==> config.mk <==
export PLATFORM = asap7
export DESIGN_NAME = quad_step_decoder
export DESIGN_NICKNAME = d
export VERILOG_FILES = /design/src/rtl/quad_step_decoder_pkg.sv /design/src/rtl/quad_step_decoder_filter.sv /design/src/rtl/quad_step_decoder.sv
export SDC_FILE = /design/constraint.sdc
export NUM_CORES = 1
export LEC_CHECK = 0
export BUFFER_PORTS_ARGS = -buffer_cell BUFx2_ASAP7_75t_R
export CAP_MARGIN = 10
export CORE_UTILIZATION = 62
export CORNER = BC
export DETAILED_ROUTE_END_ITERATION = 10
export PLACE_DENSITY_LB_ADDON = 0.1
export SYNTH_ARGS = -nofsm -noshare
export SYNTH_HDL_FRONTEND = slang
export SYNTH_HIERARCHICAL = 1
export SYNTH_MINIMUM_KEEP_SIZE = 0
export SYNTH_SLANG_ARGS = --single-unit
==> constraint.sdc <==
# times in ps, capacitances in fF
create_clock -name clk -period 340 [get_ports clk]
set_input_delay 51 -clock clk [delete_from_list [all_inputs] [get_ports clk]]
set_output_delay 51 -clock clk [all_outputs]
set_load 3 [all_outputs]
==> src/rtl/quad_step_decoder_pkg.sv <==
// Shared types and the step classifier for the quadrature step decoder.
package quad_pkg;

    typedef enum logic [1:0] {
        S00 = 2'b00,
        S01 = 2'b01,
        S11 = 2'b11,
        S10 = 2'b10
    } quad_state_t;

    typedef enum logic [1:0] {
        STEP_NONE,
        STEP_FWD,
        STEP_REV,
        STEP_ERR
    } step_t;

    // Forward order is 00->10->11->01->00 (A leads); a double-bit change is illegal.
    function automatic step_t quad_step(input quad_state_t prev, input quad_state_t next);
        quad_state_t fwd;
        step_t       s;
        case (prev)
            S00:     fwd = S10;
            S10:     fwd = S11;
            S11:     fwd = S01;
            default: fwd = S00;
        endcase
        if (next == prev)
            s = STEP_NONE;
        else if ((2'(prev) ^ 2'(next)) == 2'b11)
            s = STEP_ERR;
        else if (next == fwd)
            s = STEP_FWD;
        else
            s = STEP_REV;
        return s;
    endfunction

endpackage

==> src/rtl/quad_step_decoder_filter.sv <==
// Synchronizer plus persistence filter for one asynchronous encoder phase.
module quad_glitch_filter
    import quad_pkg::*;
#(
    parameter int unsigned SYNC_STAGES = 2,
    parameter int unsigned FILTER_LEN  = 4
) (
    input  logic clk,
    input  logic reset,
    input  logic din,
    output logic level,
    output logic stable_c
);

    localparam int unsigned CNT_W  = $clog2(FILTER_LEN + 1);
    localparam int unsigned FILL_W = $clog2(SYNC_STAGES + 1);

    logic [SYNC_STAGES-1:0] sync;
    logic [CNT_W-1:0]       cnt;
    logic [FILL_W-1:0]      fill;
    logic                   synced;
    logic                   warm;

    assign synced = sync[SYNC_STAGES-1];
    assign warm   = (fill == FILL_W'(SYNC_STAGES));

    // Stable only once the chain holds post-reset samples that agree with the level.
    assign stable_c = warm && (cnt == '0) && (synced == level);

    always_ff @(posedge clk) begin
        if (reset) begin
            sync  <= '0;
            cnt   <= '0;
            fill  <= '0;
            level <= 1'b0;
        end else begin
            sync <= {sync[SYNC_STAGES-2:0], din};
            if (!warm)
                fill <= fill + FILL_W'(1);
            if (synced != level) begin
                if (cnt == CNT_W'(FILTER_LEN - 1)) begin
                    level <= ~level;
                    cnt   <= '0;
                end else begin
                    cnt <= cnt + CNT_W'(1);
                end
            end else begin
                cnt <= '0;
            end
        end
    end

endmodule

==> src/rtl/quad_step_decoder.sv <==
// Quadrature decoder: filtered phases drive a Gray-code FSM producing step pulses,
// a sticky illegal-transition flag and a wrapping debug position.
module quad_step_decoder
    import quad_pkg::*;
#(
    parameter int unsigned SYNC_STAGES = 2,
    parameter int unsigned FILTER_LEN  = 4,
    parameter int unsigned POS_W       = 8
) (
    input  logic             clk,
    input  logic             reset,
    input  logic             phase_a,
    input  logic             phase_b,
    input  logic             enable,
    input  logic             err_clr,
    output logic             increment,
    output logic             decrement,
    output logic             error,
    output logic [POS_W-1:0] position
);

    logic        level_a;
    logic        level_b;
    logic        stable_a_c;
    logic        stable_b_c;
    logic        primed;
    quad_state_t state;
    quad_state_t levels_c;
    step_t       step_c;

    quad_glitch_filter #(
        .SYNC_STAGES(SYNC_STAGES),
        .FILTER_LEN (FILTER_LEN)
    ) u_filt_a (
        .clk     (clk),
        .reset   (reset),
        .din     (phase_a),
        .level   (level_a),
        .stable_c(stable_a_c)
    );

    quad_glitch_filter #(
        .SYNC_STAGES(SYNC_STAGES),
        .FILTER_LEN (FILTER_LEN)
    ) u_filt_b (
        .clk     (clk),
        .reset   (reset),
        .din     (phase_b),
        .level   (level_b),
        .stable_c(stable_b_c)
    );

    assign levels_c = quad_state_t'({level_a, level_b});
    assign step_c   = quad_step(state, levels_c);

    // FSM always tracks the filtered levels; enable only gates the visible effects.
    always_ff @(posedge clk) begin
        if (reset) begin
            state     <= S00;
            primed    <= 1'b0;
            increment <= 1'b0;
            decrement <= 1'b0;
            error     <= 1'b0;
            position  <= '0;
        end else begin
            increment <= 1'b0;
            decrement <= 1'b0;
            if (err_clr)
                error <= 1'b0;
            if (!primed) begin
                if (stable_a_c && stable_b_c) begin
                    state  <= levels_c;
                    primed <= 1'b1;
                end
            end else begin
                state <= levels_c;
                if (enable) begin
                    case (step_c)
                        STEP_FWD: begin
                            increment <= 1'b1;
                            position  <= position + POS_W'(1);
                        end
                        STEP_REV: begin
                            decrement <= 1'b1;
                            position  <= position - POS_W'(1);
                        end
                        STEP_ERR: error <= 1'b1;
                        default:  ;
                    endcase
                end
            end
        end
    end

endmodule

== Yosys cells after proc, flatten, opt, wreduce, memory -nomap -nowiden ==
Index checks and enable logic that the tools add are counted.

* Output and inout port bits: 11
* Register bits after elaboration: 30
* Word-level logic and storage cells: 74
* Input port bits: 6

* $add $sub $neg: 6
* Reduce and logical (&&, ||, !) cells: 16
* Equal/unequal tests: 16
* Multiplexer cells: 15
* Bitwise gates (word level): 7

{| class="wikitable"
|+ Operator list
! operator !! number
|-
| $pmux W8 S2 || 1
|-
| $eq A2 B2 Y1 const B || 7
|-
| $mux W2 || 5
|-
| $reduce_or A3 Y1 || 3
|-
| $add A8 B1 Y8 const B || 1
|-
| $mux W1 || 8
|-
| $sub A8 B1 Y8 const B || 1
|-
| $add A3 B1 Y3 const B || 2
|-
| $eq A3 B2 Y1 const B || 2
|-
| $logic_not A3 Y1 || 2
|-
| $not A1 Y1 || 6
|-
| $pmux W2 S3 || 1
|-
| $logic_and A1 B1 Y1 || 5
|-
| $add A2 B1 Y2 const B || 2
|-
| $eq A2 B2 Y1 || 2
|-
| $reduce_and A2 Y1 || 2
|-
| $reduce_bool A2 Y1 || 2
|-
| $reduce_and A3 Y1 || 1
|-
| $eq A1 B1 Y1 || 2
|-
| $eq A2 B1 Y1 const B || 1
|-
| $logic_not A2 Y1 || 1
|-
| $ne A1 B1 Y1 || 2
|-
| $xor A2 B2 Y2 || 1
|}

== Longest topological paths before layout ==
Gate-level depths: netlist of the first run.

* Depth in word-level cells: 10
* Mapped depth: 9
* Depth with buffers taken out: 9

== By module ==
The synthesis of the first run kept the hierarchy.

{| class="wikitable"
|+ By module, submodules not included
! module !! instances !! cells an instance !! area each (um2)
|-
| quad_step_decoder || 1 || 91 || 11.926
|-
| quad_glitch_filter || 2 || 30 || 4.330
|}

== Least setup slack after synthesis of the first run ==
No wires, ideal clock.

* Kind: reg-to-reg
* Start: reg u_filt_b.level
* End: reg position[4]
* Buffers on the path: 0
* Path slack: 94.9 ps
* Data arrival time: 230.1 ps
* Stages on the path, launching flop included: 9
* Clock period less this slack: 245.1 ps
* Cells stage by stage: DFFHQNx1 > INVx1 > XNOR2x2 > AND2x2 > FAx1 > AND5x1 > OA211x2 > XNOR2x1 > AND2x2

* Word-level cells in the longest chain between the ends: 7
* Elaborated cells on any way between the ends: 12
* Those cells by class: eq/ne (5); mux (4); bitwise (1); reduce/logical (2)

{| class="wikitable"
|+ Ends and longest elaborated chain
! item !! line !! source
|-
| start: declaration || quad_step_decoder_filter.sv:11 || <nowiki>output logic level,</nowiki>
|-
| start signal: assignment || quad_step_decoder_filter.sv:42 || <nowiki>level <= ~level;</nowiki>
|-
| $eq A2 B2 Y1 or $xor A2 B2 Y2 (tied branches) || quad_step_decoder_pkg.sv:32, quad_step_decoder_pkg.sv:30 ||
|-
| $mux W2 or $eq A2 B2 Y1 (tied branches) || quad_step_decoder_pkg.sv:32, quad_step_decoder_pkg.sv:30 ||
|-
| $mux W2 || quad_step_decoder_pkg.sv:30 || <nowiki>else if ((2'(prev) ^ 2'(next)) == 2'b11)</nowiki>
|-
| $mux W2 * || quad_step_decoder_pkg.sv:28 || <nowiki>if (next == prev)</nowiki>
|-
| $eq A2 B2 Y1 or $eq A2 B1 Y1 (tied branches) || quad_step_decoder.sv:78 || <nowiki>case (step_c)</nowiki>
|-
| $reduce_bool A2 Y1 (no source line) || - ||
|-
| $reduce_and A3 Y1 (no source line) || - ||
|-
| end signal: assignment || quad_step_decoder.sv:81 || <nowiki>position <= position + POS_W'(1);</nowiki>
|-
| end signal: assignment || quad_step_decoder.sv:85 || <nowiki>position <= position - POS_W'(1);</nowiki>
|-
| end: declaration || quad_step_decoder.sv:19 || <nowiki>output logic [POS_W-1:0] position</nowiki>
|}

Mark *: on every way between the ends. The rest lies on a longest branch, timed or not.
A chain may end at the register's enable or synchronous reset.

== Worst setup path after layout of the first run ==
* Start: reg u_filt_a.level
* End: reg position[4]

* Word-level cells in the longest chain between the ends: 7
* Elaborated cells on any way between the ends: 12
* Those cells by class: eq/ne (5); mux (4); bitwise (1); reduce/logical (2)

{| class="wikitable"
|+ Ends and longest elaborated chain
! item !! line
|-
| start: declaration || quad_step_decoder_filter.sv:11
|-
| start signal: assignment || quad_step_decoder_filter.sv:42
|-
| $eq A2 B2 Y1 or $xor A2 B2 Y2 (tied branches) || quad_step_decoder_pkg.sv:32, quad_step_decoder_pkg.sv:30
|-
| $mux W2 or $eq A2 B2 Y1 (tied branches) || quad_step_decoder_pkg.sv:32, quad_step_decoder_pkg.sv:30
|-
| $mux W2 || quad_step_decoder_pkg.sv:30
|-
| $mux W2 * || quad_step_decoder_pkg.sv:28
|-
| $eq A2 B2 Y1 or $eq A2 B1 Y1 (tied branches) || quad_step_decoder.sv:78
|-
| $reduce_bool A2 Y1 (no source line) || -
|-
| $reduce_and A3 Y1 (no source line) || -
|}

Marks and branches as above.

==> results of run 1 <==
## worst max path at each step
stage / startpoint / to / cells after the start
2_1_floorplan: u_filt_b/level$_SDFFE_PP0P_ / position[4]$_SDFFE_PP0P_ / 8
3_3_place_gp: u_filt_b/level$_SDFFE_PP0P_ / position[4]$_SDFFE_PP0P_ / 8
3_5_place_dp: u_filt_a/level$_SDFFE_PP0P_ / position[4]$_SDFFE_PP0P_ / 9
4_1_cts: u_filt_a/level$_SDFFE_PP0P_ / position[4]$_SDFFE_PP0P_ / 9
5_1_grt: u_filt_b/level$_SDFFE_PP0P_ / position[4]$_SDFFE_PP0P_ / 8
6_report: u_filt_a/level$_SDFFE_PP0P_ / position[4]$_SDFFE_PP0P_ / 9
## logic make-up after synthesis
group	synth area share, %
buffers and inverters	6.232
flip-flops	42.49
adder cells (fa/ha/maj)	0.9915
AND/OR/NAND/NOR	25.71
XOR/XNOR	12.96
AO/OA/AOI/OAI	11.61
## metal layers
layer / global-route usage (%) / vias to the layer above
M7: 0 / -
M6: 0 / 0
M5: 2.762 / 0
M4: 3.361 / 16
M3: 14.01 / 52
M2: 12.12 / 629
M1: - / 523
## critical path, cell delays in order, from the launching register on
cell	delay [ps]
DFFHQNx1	44
INVx1	19
XOR2x2	41
AND2x2	24
FAx1	21
OR3x1	26
AOI21x1	11
OA211x2	23
XNOR2x1	15
AND2x2	17
## power by group through the flow
stage	Clock (uW)	Sequential [uW]	Combinational [uW]
6_report	69.3	146	30.7
5_1_grt	74.7	146	32.0
4_1_cts	70.8	146	30.8
3_5_place_dp	0	151	30.8
3_3_place_gp	0	151	30.4
2_1_floorplan	0	150	27.1
## cells in the final DEF, fill, tap and decap left out
cell / Yosys / final
AO22x2: 1 / 1
NAND2x1: 4 / 4
OR4x1: 2 / 2
AND3x1: 9 / 9
AOI22x1: 1 / 1
AO32x1: 1 / 1
FAx1: 1 / 1
AND3x2: 1 / 1
OAI21x1: 1 / 1
AND4x1: 2 / 2
XNOR2x1: 7 / 7
AND2x4: 2 / 2
OR5x1: 2 / 2
XNOR2x2: 4 / 4
DFFHQNx1: 30 / 30
OR3x1: 3 / 3
AND5x1: 3 / 3
BUFx2: 2 / 23
INVx1: 26 / 26
AO21x1: 4 / 4
AND2x2: 16 / 16
AOI21x1: 5 / 5
XOR2x2: 5 / 5
NOR2x1: 9 / 9
NAND3x1: 2 / 2
OA211x2: 8 / 8
## registers in the layout (all words and copies together), names as in the netlist
signal	cells
u_filt_b/fill	2
decrement	1
primed	1
position	8
u_filt_b/sync	2
increment	1
error	1
u_filt_a/cnt	3
u_filt_b/cnt	3
u_filt_a/fill	2
state	2
u_filt_a/level	1
u_filt_b/level	1
u_filt_a/sync	2
## metrics by stage
stage / hold WS, ps / util (%) / worst slack (ps) / instances / total power, uW
2_1_floorplan: 32.41 / - / 94.91 / 151 / 177.4
3_3_place_gp: 33.39 / 70.35 / 90.87 / 207 / 181.2
3_5_place_dp: 33.44 / 70.35 / 87.33 / 207 / 181.7
4_1_cts: 24.16 / 71.92 / 91.00 / 214 / 247.4
5_1_grt: 22.06 / 71.92 / 84.18 / 214 / 252.6
6_report: 24.76 / 71.92 / 90.22 / 214 / 245.7
## layout make-up
class                           count  area (sq um)  area share [%]
Multi-Input combinational cell     93         10.56           45.22
Sequential cell                    30         8.748           37.48
Timing Repair Buffer               16         1.166           4.997
Inverter                           26         1.137           4.872
Clock buffer                        7        0.5103           2.186
Tap cell                           42         1.225           5.247
==> results.json, run 1 <==
{
  "clock_path_buffers": 2,
  "postRouteAntennaNets": 0,
  "netlist_instances": 151,
  "criticalPathCategory": "flop to flop",
  "holdPathStages": 2,
  "numCtsBuffers": 5,
  "cts_resized": 0,
  "rr_worst_depth": 9,
  "p_sw_share_pct": 24.57,
  "finalSetupViolCount": 0,
  "min_path_type": "input pin to flop",
  "syn_nets": 158,
  "core_sq_um": 32.46,
  "path_max_fanout": 9,
  "fin_crit_ps": 249.8,
  "rsz0062_at_grt": "false",
  "yosys.cell_types.count": 26,
  "max_freq_mhz": 4004,
  "drtIter0Drc": 18,
  "seqPwrFrac_pct": 59.3,
  "synth_top_cell_area_share_pct": 42.49,
  "critPathRequiredTime_ps": 369,
  "grt_pass1_wl_microns": 497,
  "startpoint_type": "flop",
  "maxSlewHeadroom_pct": 82.08,
  "worstHoldStart": "phase_b",
  "htreeDepth": 2,
  "die_area_sq_um": 60.25,
  "skew_ps": 2.431,
  "grt_remaining_overflow": 0,
  "postCtsSetupRepairBufs": 0,
  "synth_ff_type": "DFFHQNx1",
  "synth-async-reset-ratio_pct": 0,
  "dr_wl_m4_microns": 21,
  "drc": 0,
  "vdd.ir_drop.worst_mv": 5.473,
  "hpwl_microns": 218.5,
  "syn2layout_area_growth_pct": 13.39,
  "clk_latency_ps": 36,
  "drt-wirelength-per-cell_microns": 1.299,
  "placementRows": 21,
  "nets": 179,
  "start_util_pct": 63.43,
  "cts_tree": "done",
  "grt_pass1_vias": 1254,
  "setup_tns_ps": 0,
  "die_w_microns": 7.762,
  "power_frac_clock_pct": 28.2,
  "hold_violations": 0,
  "ys_seq_area_share_pct": 42.49,
  "p_switching_uw": 60.38,
  "cts_hold_buf": 0,
  "n_antenna_cell": 0,
  "crit-reg2reg-launch": "u_filt_a/level$_SDFFE_PP0P_",
  "syn-cell-area_sq_um": 20.59,
  "drt_wl_total_microns": 278,
  "port_buffers": 16,
  "drive_gt1_share_pct": 34.88,
  "dr_total_vias": 1220,
  "routabilityCongestion": 0.4882,
  "combPwrFrac_pct": 12.5,
  "boundaryPins": 17,
  "yosys-top-cells-count": "DFFHQNx1, INVx1, AND2x2",
  "min_period_over_period_pct": 73.46,
  "worstPathArrival_ps": 279,
  "wirelength_m2_microns": 104,
  "internal_power_uw": 185.3,
  "ys_warn_count": 34,
  "yosysMostFrequentCell": "DFFHQNx1",
  "worst_pin_slew_ps": 57.34,
  "powerDensity_mw_per_mm2": 10530,
  "cp-end-kind": "flop",
  "min_to": "u_filt_b/sync[0]$_SDFF_PP0_",
  "leakagePower_uw": 0.01477,
  "netlist.top_cell.by_area": "DFFHQNx1",
  "finish.instance_area_sq_um": 23.34,
  "track_usage_pct": 6.585,
  "synth.area.top_cells": "DFFHQNx1, AND2x2, XNOR2x1, INVx1, OA211x2",
  "cts_sinks": 30,
  "yosys_register_bits": 30,
  "die_h_microns": 7.762,
  "status": "complete, no violations",
  "grt_start_max_net_pins": 12,
  "path_clk_slew_ps": 19,
  "rr_endpoint": "position[4]$_SDFFE_PP0P_",
  "topRoutingLayerUsed": "M5",
  "clock-root-buffer": "BUFx2",
  "wl_m3_microns": 142,
  "ff2ff_setup_slack_ps": 90,
  "syn_avg_cell_area_sq_um": 0.1363,
  "firstDrtPassIters": 2,
  "fillCellCount": 182,
  "drt-vias-per-instance": 5.701,
  "slew_viol_final": 0,
  "place_area_sq_um": 22.83,
  "cap_violations": 0
}
Note: power is estimated with default switching activity, not from simulation.
==> run 2, diff against run 1 <==
--- a/config.mk
+++ b/config.mk
@@ -5,9 +5,10 @@
 export SDC_FILE = /design/constraint.sdc
 export NUM_CORES = 1
 export LEC_CHECK = 0
+export ABC_AREA = 1
 export BUFFER_PORTS_ARGS = -buffer_cell BUFx2_ASAP7_75t_R
 export CAP_MARGIN = 10
-export CORE_UTILIZATION = 62
+export CORE_UTILIZATION = 53
 export CORNER = BC
 export DETAILED_ROUTE_END_ITERATION = 10
 export PLACE_DENSITY_LB_ADDON = 0.1
==> constraint.sdc (replaced) <==
# times in ps, capacitances in fF
create_clock -name clk -period 205 [get_ports clk]
set_input_delay 30.75 -clock clk [delete_from_list [all_inputs] [get_ports clk]]
set_output_delay 30.75 -clock clk [all_outputs]
set_load 3 [all_outputs]
==> run 2 against run 1 <==
The run now ends with setup timing unresolved. Final area grew 27%. Die area is 24% higher. Non-clock buffer count is 28 higher. Core utilization down 2.6 points. Critical endpoint is now position[5]$_SDFFE_PP0P_. Highest routed layer unchanged.
==> results.json, run 2 <==
{
  "netlist_instances": 179,
  "yosys_register_bits": 30,
  "drtIter0Drc": 10,
  "cp-end-kind": "flop",
  "max_freq_mhz": 4852,
  "synth.area.top_cells": "DFFHQNx1, XOR2x2, NOR2x1, OA21x2, NAND2x1",
  "synth_compound_area_share_pct": 16.19,
  "powerDensity_mw_per_mm2": 17030,
  "yosysMostFrequentCell": "DFFHQNx1",
  "p_total_uw": 503.9,
  "leakagePower_uw": 0.02176,
  "die_h_microns": 8.659,
  "dr_total_vias": 1505,
  "clk_latency_ps": 38,
  "path_clk_slew_ps": 23,
  "die_w_microns": 8.659,
  "rsz0062_at_grt": "true",
  "violations": "setup timing",
  "n_antenna_cell": 0,
  "synth-async-reset-ratio_pct": 0,
  "path_cells": "INVx2 -> XOR2x2 -> BUFx3 -> NAND3x1 -> NAND2x1 -> NOR2x1 -> NAND2x2 -> NAND2x1 -> XOR2x2 -> OA21x2",
  "grt_pass1_wl_microns": 640,
  "syn_avg_cell_area_sq_um": 0.1313,
  "worstPathArrival_ps": 236,
  "final_cells": 276,
  "syn-cell-area_sq_um": 23.50,
  "grt_start_max_net_pins": 12,
  "vdd.ir_drop.worst_mv": 3.456,
  "hpwl_microns": 288.7,
  "routabilityCongestion": 0.4927,
  "numCtsBuffers": 5,
  "cts_sinks": 30,
  "post-place-ws_ps": -6.053,
  "top_regs": "position (8), u_filt_a/cnt (3), u_filt_b/cnt (3)",
  "yosys.cell_types.count": 25,
  "drive_gt1_share_pct": 46.49,
  "clock_path_buffers": 2,
  "die_area_sq_um": 74.98,
  "fillCellCount": 207,
  "fin_crit_ps": 206.1,
  "max_stage_delay_ps": 44,
  "skew_ps": 3.167,
  "drt_wl_total_microns": 372,
  "drt-wirelength-per-cell_microns": 1.348,
  "start_util_pct": 55.06,
  "top_register": "position",
  "placementRows": 24,
  "drt-vias-per-instance": 5.453,
  "grt_pass1_vias": 1531,
  "track_usage_pct": 6.725,
  "path_max_fanout": 3,
  "worst_pin_slew_ps": 57.35,
  "min_period_over_period_pct": 100.5,
  "synth-simple-area-share_pct": 25.37,
  "cts_tree": "done",
  "synth_top_cell_area_share_pct": 37.22,
  "htreeDepth": 2,
  "core_sq_um": 42.69,
  "netlist.top_cell.by_area": "DFFHQNx1",
  "firstDrtPassIters": 2,
  "finalSetupViolCount": 3,
  "cp_num_buf_inv": 2,
  "cap_violations": 0,
  "startpoint_type": "flop",
  "nets": 234,
  "criticalPathCategory": "flop to flop",
  "setup_slack_ps": -1.081,
  "postRouteAntennaNets": 0,
  "ys_warn_count": 34,
  "setup_tns_ps": -1.974,
  "final_cell_mix": "DFFHQNx1, INVx1, BUFx2, BUFx3, NOR2x1",
  "grt_remaining_overflow": 0,
  "synth_comb_area_leader": "simple AND/OR/NAND/NOR gates",
  "maxSlewHeadroom_pct": 82.08,
  "syn_nets": 186,
  "largest_reg_flops": 8,
  "yosys-top-cells-count": "DFFHQNx1, INVx1, NOR2x1",
  "boundaryPins": 17,
  "synth_fa_ha_area_share_pct": 0.8685,
  "clock-root-buffer": "BUFx2",
  "synth_xor_area_share_pct": 13.03,
  "critPathRequiredTime_ps": 235,
  "place_inst": 258,
  "crit_slowest_cell": "DFFHQNx1",
  "min_path_type": "input pin to flop",
  "slew_viol_final": 0,
  "final_core_util_pct": 69.33,
  "hold_violations": 0,
  "ys_seq_area_share_pct": 37.22,
  "drc": 0,
  "critPathTopFamily": "simple AND/OR/NAND/NOR gates",
  "layout_commonest_cell": "DFFHQNx1",
  "syn2layout_area_growth_pct": 25.93,
  "port_buffers": 16,
  "status": "finished with violations",
  "synth_ff_type": "DFFHQNx1"
}
## run 2: changes by cell type after synthesis, sizes merged, moves of 4 or more
| cell | previous run | this run |
|---|---|---|
| NOR2 | 9 | 19 |
| AND2 | 18 | 9 |
| XOR2 | 5 | 15 |
| OAI21 | 1 | 8 |
| OA211 | 8 | 2 |
| INV | 26 | 30 |
| NAND2 | 4 | 16 |
| OA21 | 0 | 13 |
| XNOR2 | 11 | 4 |
## run 2: layout make-up
class,instances,area (sq um),share of cell area (%)
multi-input combinational,116,13.15,44.43
timing repair buffer,44,3.762,12.71
clock buffer,8,1.152,3.892
sequential,30,8.748,29.56
tap,48,1.400,4.729
inverter,30,1.385,4.680
## run 2: logic make-up (layout without fill, tap and decap cells)
group / Yosys count / count (layout)
buffers and inverters: 33 / 82
xor gates and xnor gates: 19 / 19
adders and majority gates: 1 / 1
DFF: 30 / 30
and+or+nand+nor: 60 / 60
AOI/OAI and AO/OA: 36 / 36
## run 2: path summary, 6_finish.rpt
path,cells past startpoint,to,startpoint,slack [ps]
max,10,position[5]$_SDFFE_PP0P_,u_filt_a/level$_SDFFE_PP0P_,-1
min,2,position[7]$_SDFFE_PP0P_,reset,7
max reg2reg,10,position[5]$_SDFFE_PP0P_,u_filt_a/level$_SDFFE_PP0P_,-1
min reg2reg,1,u_filt_b/sync[1]$_SDFF_PP0_,u_filt_b/sync[0]$_SDFF_PP0_,31
## run 2: timing repair
| item | CTS | global route |
|---|---|---|
| resized for setup | 1 | 1 |
| endpoints found under the hold margin | 0 | 2 |
| setup buffers | 5 | 3 |
| pin swaps | 5 | 8 |
| endpoints found under the setup margin | 3 | 4 |
| hold buffers | 0 | 2 |
## run 2: metrics by stage
stage	hold WS, ps	area, sq um
detailed placement	33.08	27.43
finish	6.636	29.60
floorplan	25.48	23.53
global placement	32.93	27.43
global route	5.710	29.60
CTS	0.9533	29.13
## run 2: power breakdown
part | internal, uW | leakage (uW) | total [uW] | switching, uW
clock network | 142 | 0.000989 | 225 | 83.0
logic | 24.7 | 0.0159 | 47.7 | 23.0
registers | 227 | 0.00491 | 231 | 4.69
total | 393 | 0.0218 | 504 | 111
## run 2: metal layers
layer / global-route usage (%) / wire length, microns / share of wire (%)
M6: 0 / 0 / 0
M3: 14.18 / 194 / 52
M2: 12.56 / 140 / 38
M5: 3.136 / 14 / 3.8
M7: 0 / 0 / 0
M4: 2.722 / 22 / 5.9
==> run 3, diff against run 2 <==
--- a/config.mk
+++ b/config.mk
@@ -5,10 +5,9 @@
 export SDC_FILE = /design/constraint.sdc
 export NUM_CORES = 1
 export LEC_CHECK = 0
-export ABC_AREA = 1
 export BUFFER_PORTS_ARGS = -buffer_cell BUFx2_ASAP7_75t_R
 export CAP_MARGIN = 10
-export CORE_UTILIZATION = 53
+export CORE_UTILIZATION = 30
 export CORNER = BC
 export DETAILED_ROUTE_END_ITERATION = 10
 export PLACE_DENSITY_LB_ADDON = 0.1
==> constraint.sdc (replaced) <==
# times in ps, capacitances in fF
create_clock -name clk -period 220 [get_ports clk]
set_input_delay 33 -clock clk [delete_from_list [all_inputs] [get_ports clk]]
set_output_delay 33 -clock clk [all_outputs]
set_load 3 [all_outputs]
==> run 3 against run 2 <==
The run now ends clean. Clock power fell by 45%. Critical path depth fell by 1. Cell count fell by 12%. Clock-buffer cell count fell by 2. Final area fell by 16%. Non-clock buffer count fell by 18. First-iteration DRC count rose to 3.4 times the previous value. Total power fell by 21%. Critical path type unchanged.
==> results.json, run 3 (synthesis results as in run 1) <==
{
  "status": "complete, no violations",
  "layout_commonest_cell": "DFFHQNx1",
  "path_cells": "INVx2 -> XOR2x2 -> AND2x4 -> FAx1 -> OR3x1 -> AOI21x1 -> OA211x2 -> XNOR2x1 -> AND2x2",
  "clk_latency_ps": 37,
  "criticalPathCategory": "flop to flop",
  "placementRows": 30,
  "drtIter0Drc": 34,
  "cts_tree": "done",
  "drt-wirelength-per-cell_microns": 1.342,
  "path_clk_slew_ps": 23,
  "grt_pass1_vias": 1271,
  "vdd.ir_drop.worst_mv": 3.142,
  "hold-worst-slack_ps": 4.308,
  "nets": 189,
  "cap_violations": 0,
  "min_path_type": "input pin to flop",
  "die_area_sq_um": 105.7,
  "rr_worst_depth": 9,
  "cts_resized": 0,
  "post-place-ws_ps": 0.9375,
  "finalSetupViolCount": 0,
  "port_buffers": 16,
  "cts_sinks": 30,
  "grt_pass1_wl_microns": 547,
  "htreeDepth": 2,
  "die_h_microns": 10.28,
  "crit-reg2reg-launch": "u_filt_a/level$_SDFFE_PP0P_",
  "cp-end-kind": "flop",
  "final_cell_mix": "DFFHQNx1, INVx1, BUFx2",
  "core_sq_um": 66.48,
  "crit_start": "u_filt_a/level$_SDFFE_PP0P_",
  "max_freq_mhz": 4698,
  "clock-root-buffer": "BUFx2",
  "setup_tns_ps": 0,
  "critPathRequiredTime_ps": 250,
  "worstHoldStart": "phase_b",
  "clock_path_buffers": 2,
  "drive_gt1_share_pct": 39.89,
  "routabilityCongestion": 0.5447,
  "wl_m3_microns": 151,
  "hpwl_microns": 244.9,
  "path_max_fanout": 3,
  "start_util_pct": 30.96,
  "dr_total_vias": 1303,
  "drt-vias-per-instance": 5.362,
  "startpoint_type": "flop",
  "maxSlewHeadroom_pct": 80.49,
  "track_usage_pct": 3.994,
  "rsz0062_at_grt": "true",
  "drc": 0,
  "drt_wl_total_microns": 326,
  "crit_slowest_cell": "DFFHQNx1",
  "holdPathStages": 2,
  "final_core_util_pct": 37.52,
  "cts_hold_buf": 0,
  "die_w_microns": 10.28,
  "slew_viol_final": 0,
  "grt_start_max_net_pins": 12,
  "n_antenna_cell": 0,
  "hold_violations": 0,
  "top_regs": "position (8), u_filt_a/cnt (3), u_filt_b/cnt (3)",
  "syn2layout_area_growth_pct": 21.18,
  "powerDensity_mw_per_mm2": 16040,
  "wirelength_m2_microns": 143,
  "dr_wl_m4_microns": 19,
  "grt_remaining_overflow": 0,
  "max_stage_delay_ps": 43,
  "fin_crit_ps": 212.9,
  "boundaryPins": 17,
  "skew_ps": 3.364,
  "setup_slack_ps": 7.126,
  "numCtsBuffers": 5,
  "postRouteAntennaNets": 0,
  "firstDrtPassIters": 2,
  "min_period_over_period_pct": 96.76,
  "largest_reg_flops": 8,
  "worst_pin_slew_ps": 62.43,
  "top_register": "position",
  "leakagePower_uw": 0.01640,
  "worstPathArrival_ps": 243,
  "fillCellCount": 359
}
-- run 3: repair_timing --
item                                   in CTS  in global routing
setup endpoints to repair                   0                  2
endpoints found under the hold margin       0                  0
setup buffers                               0                  1
-- run 3: path summary, 6_finish.rpt --
check	endpoint	slack, ps
min reg2reg	u_filt_b/sync[1]$_SDFF_PP0_	34
max	position[4]$_SDFFE_PP0P_	7
max reg2reg	position[4]$_SDFFE_PP0P_	7
min	u_filt_b/sync[0]$_SDFF_PP0_	4
-- run 3: routing by layer --
layer	vias to the layer above	track usage, %	share of wire [%]
M7	-	0	0
M6	0	0	0
M5	0	1.558	3.7
M4	17	1.759	5.8
M3	41	7.668	46
M2	704	8.548	44
M1	541	-	-
-- run 3: layout make-up --
cell class	count	area [sq um]	area share, %
sequential	30	8.748	35.07
inverter	26	1.166	4.676
timing repair buffer	26	2.041	8.182
tap	60	1.750	7.013
multi-input combinational	93	10.61	42.55
clock buffer	6	0.4811	1.929
clock inverter	2	0.1458	0.5845
-- run 3: report_power, final --
part	switching, uW	internal (uW)
registers	7.73	217
logic	22.0	29.9
clock network	77.5	46.3
total	107	293
-- run 3: metrics by stage --
step	total power [uW]	cells	cell area, sq um
2_1_floorplan	274.8	151	20.67
3_3_place_gp	284.6	234	24.23
3_5_place_dp	285.0	234	24.23
4_1_cts	404.2	242	24.86
5_1_grt	412.5	243	24.95
6_report	400.1	243	24.95
-- run 3: critical path: cells and delay by family (launching register included) --
kind | cells | cell delay [ps]
xor+xnor | 2 | 41
compound gates | 2 | 34
flops | 1 | 43
buf+inv | 1 | 9
fa+ha+maj | 1 | 19
simple gates | 3 | 58
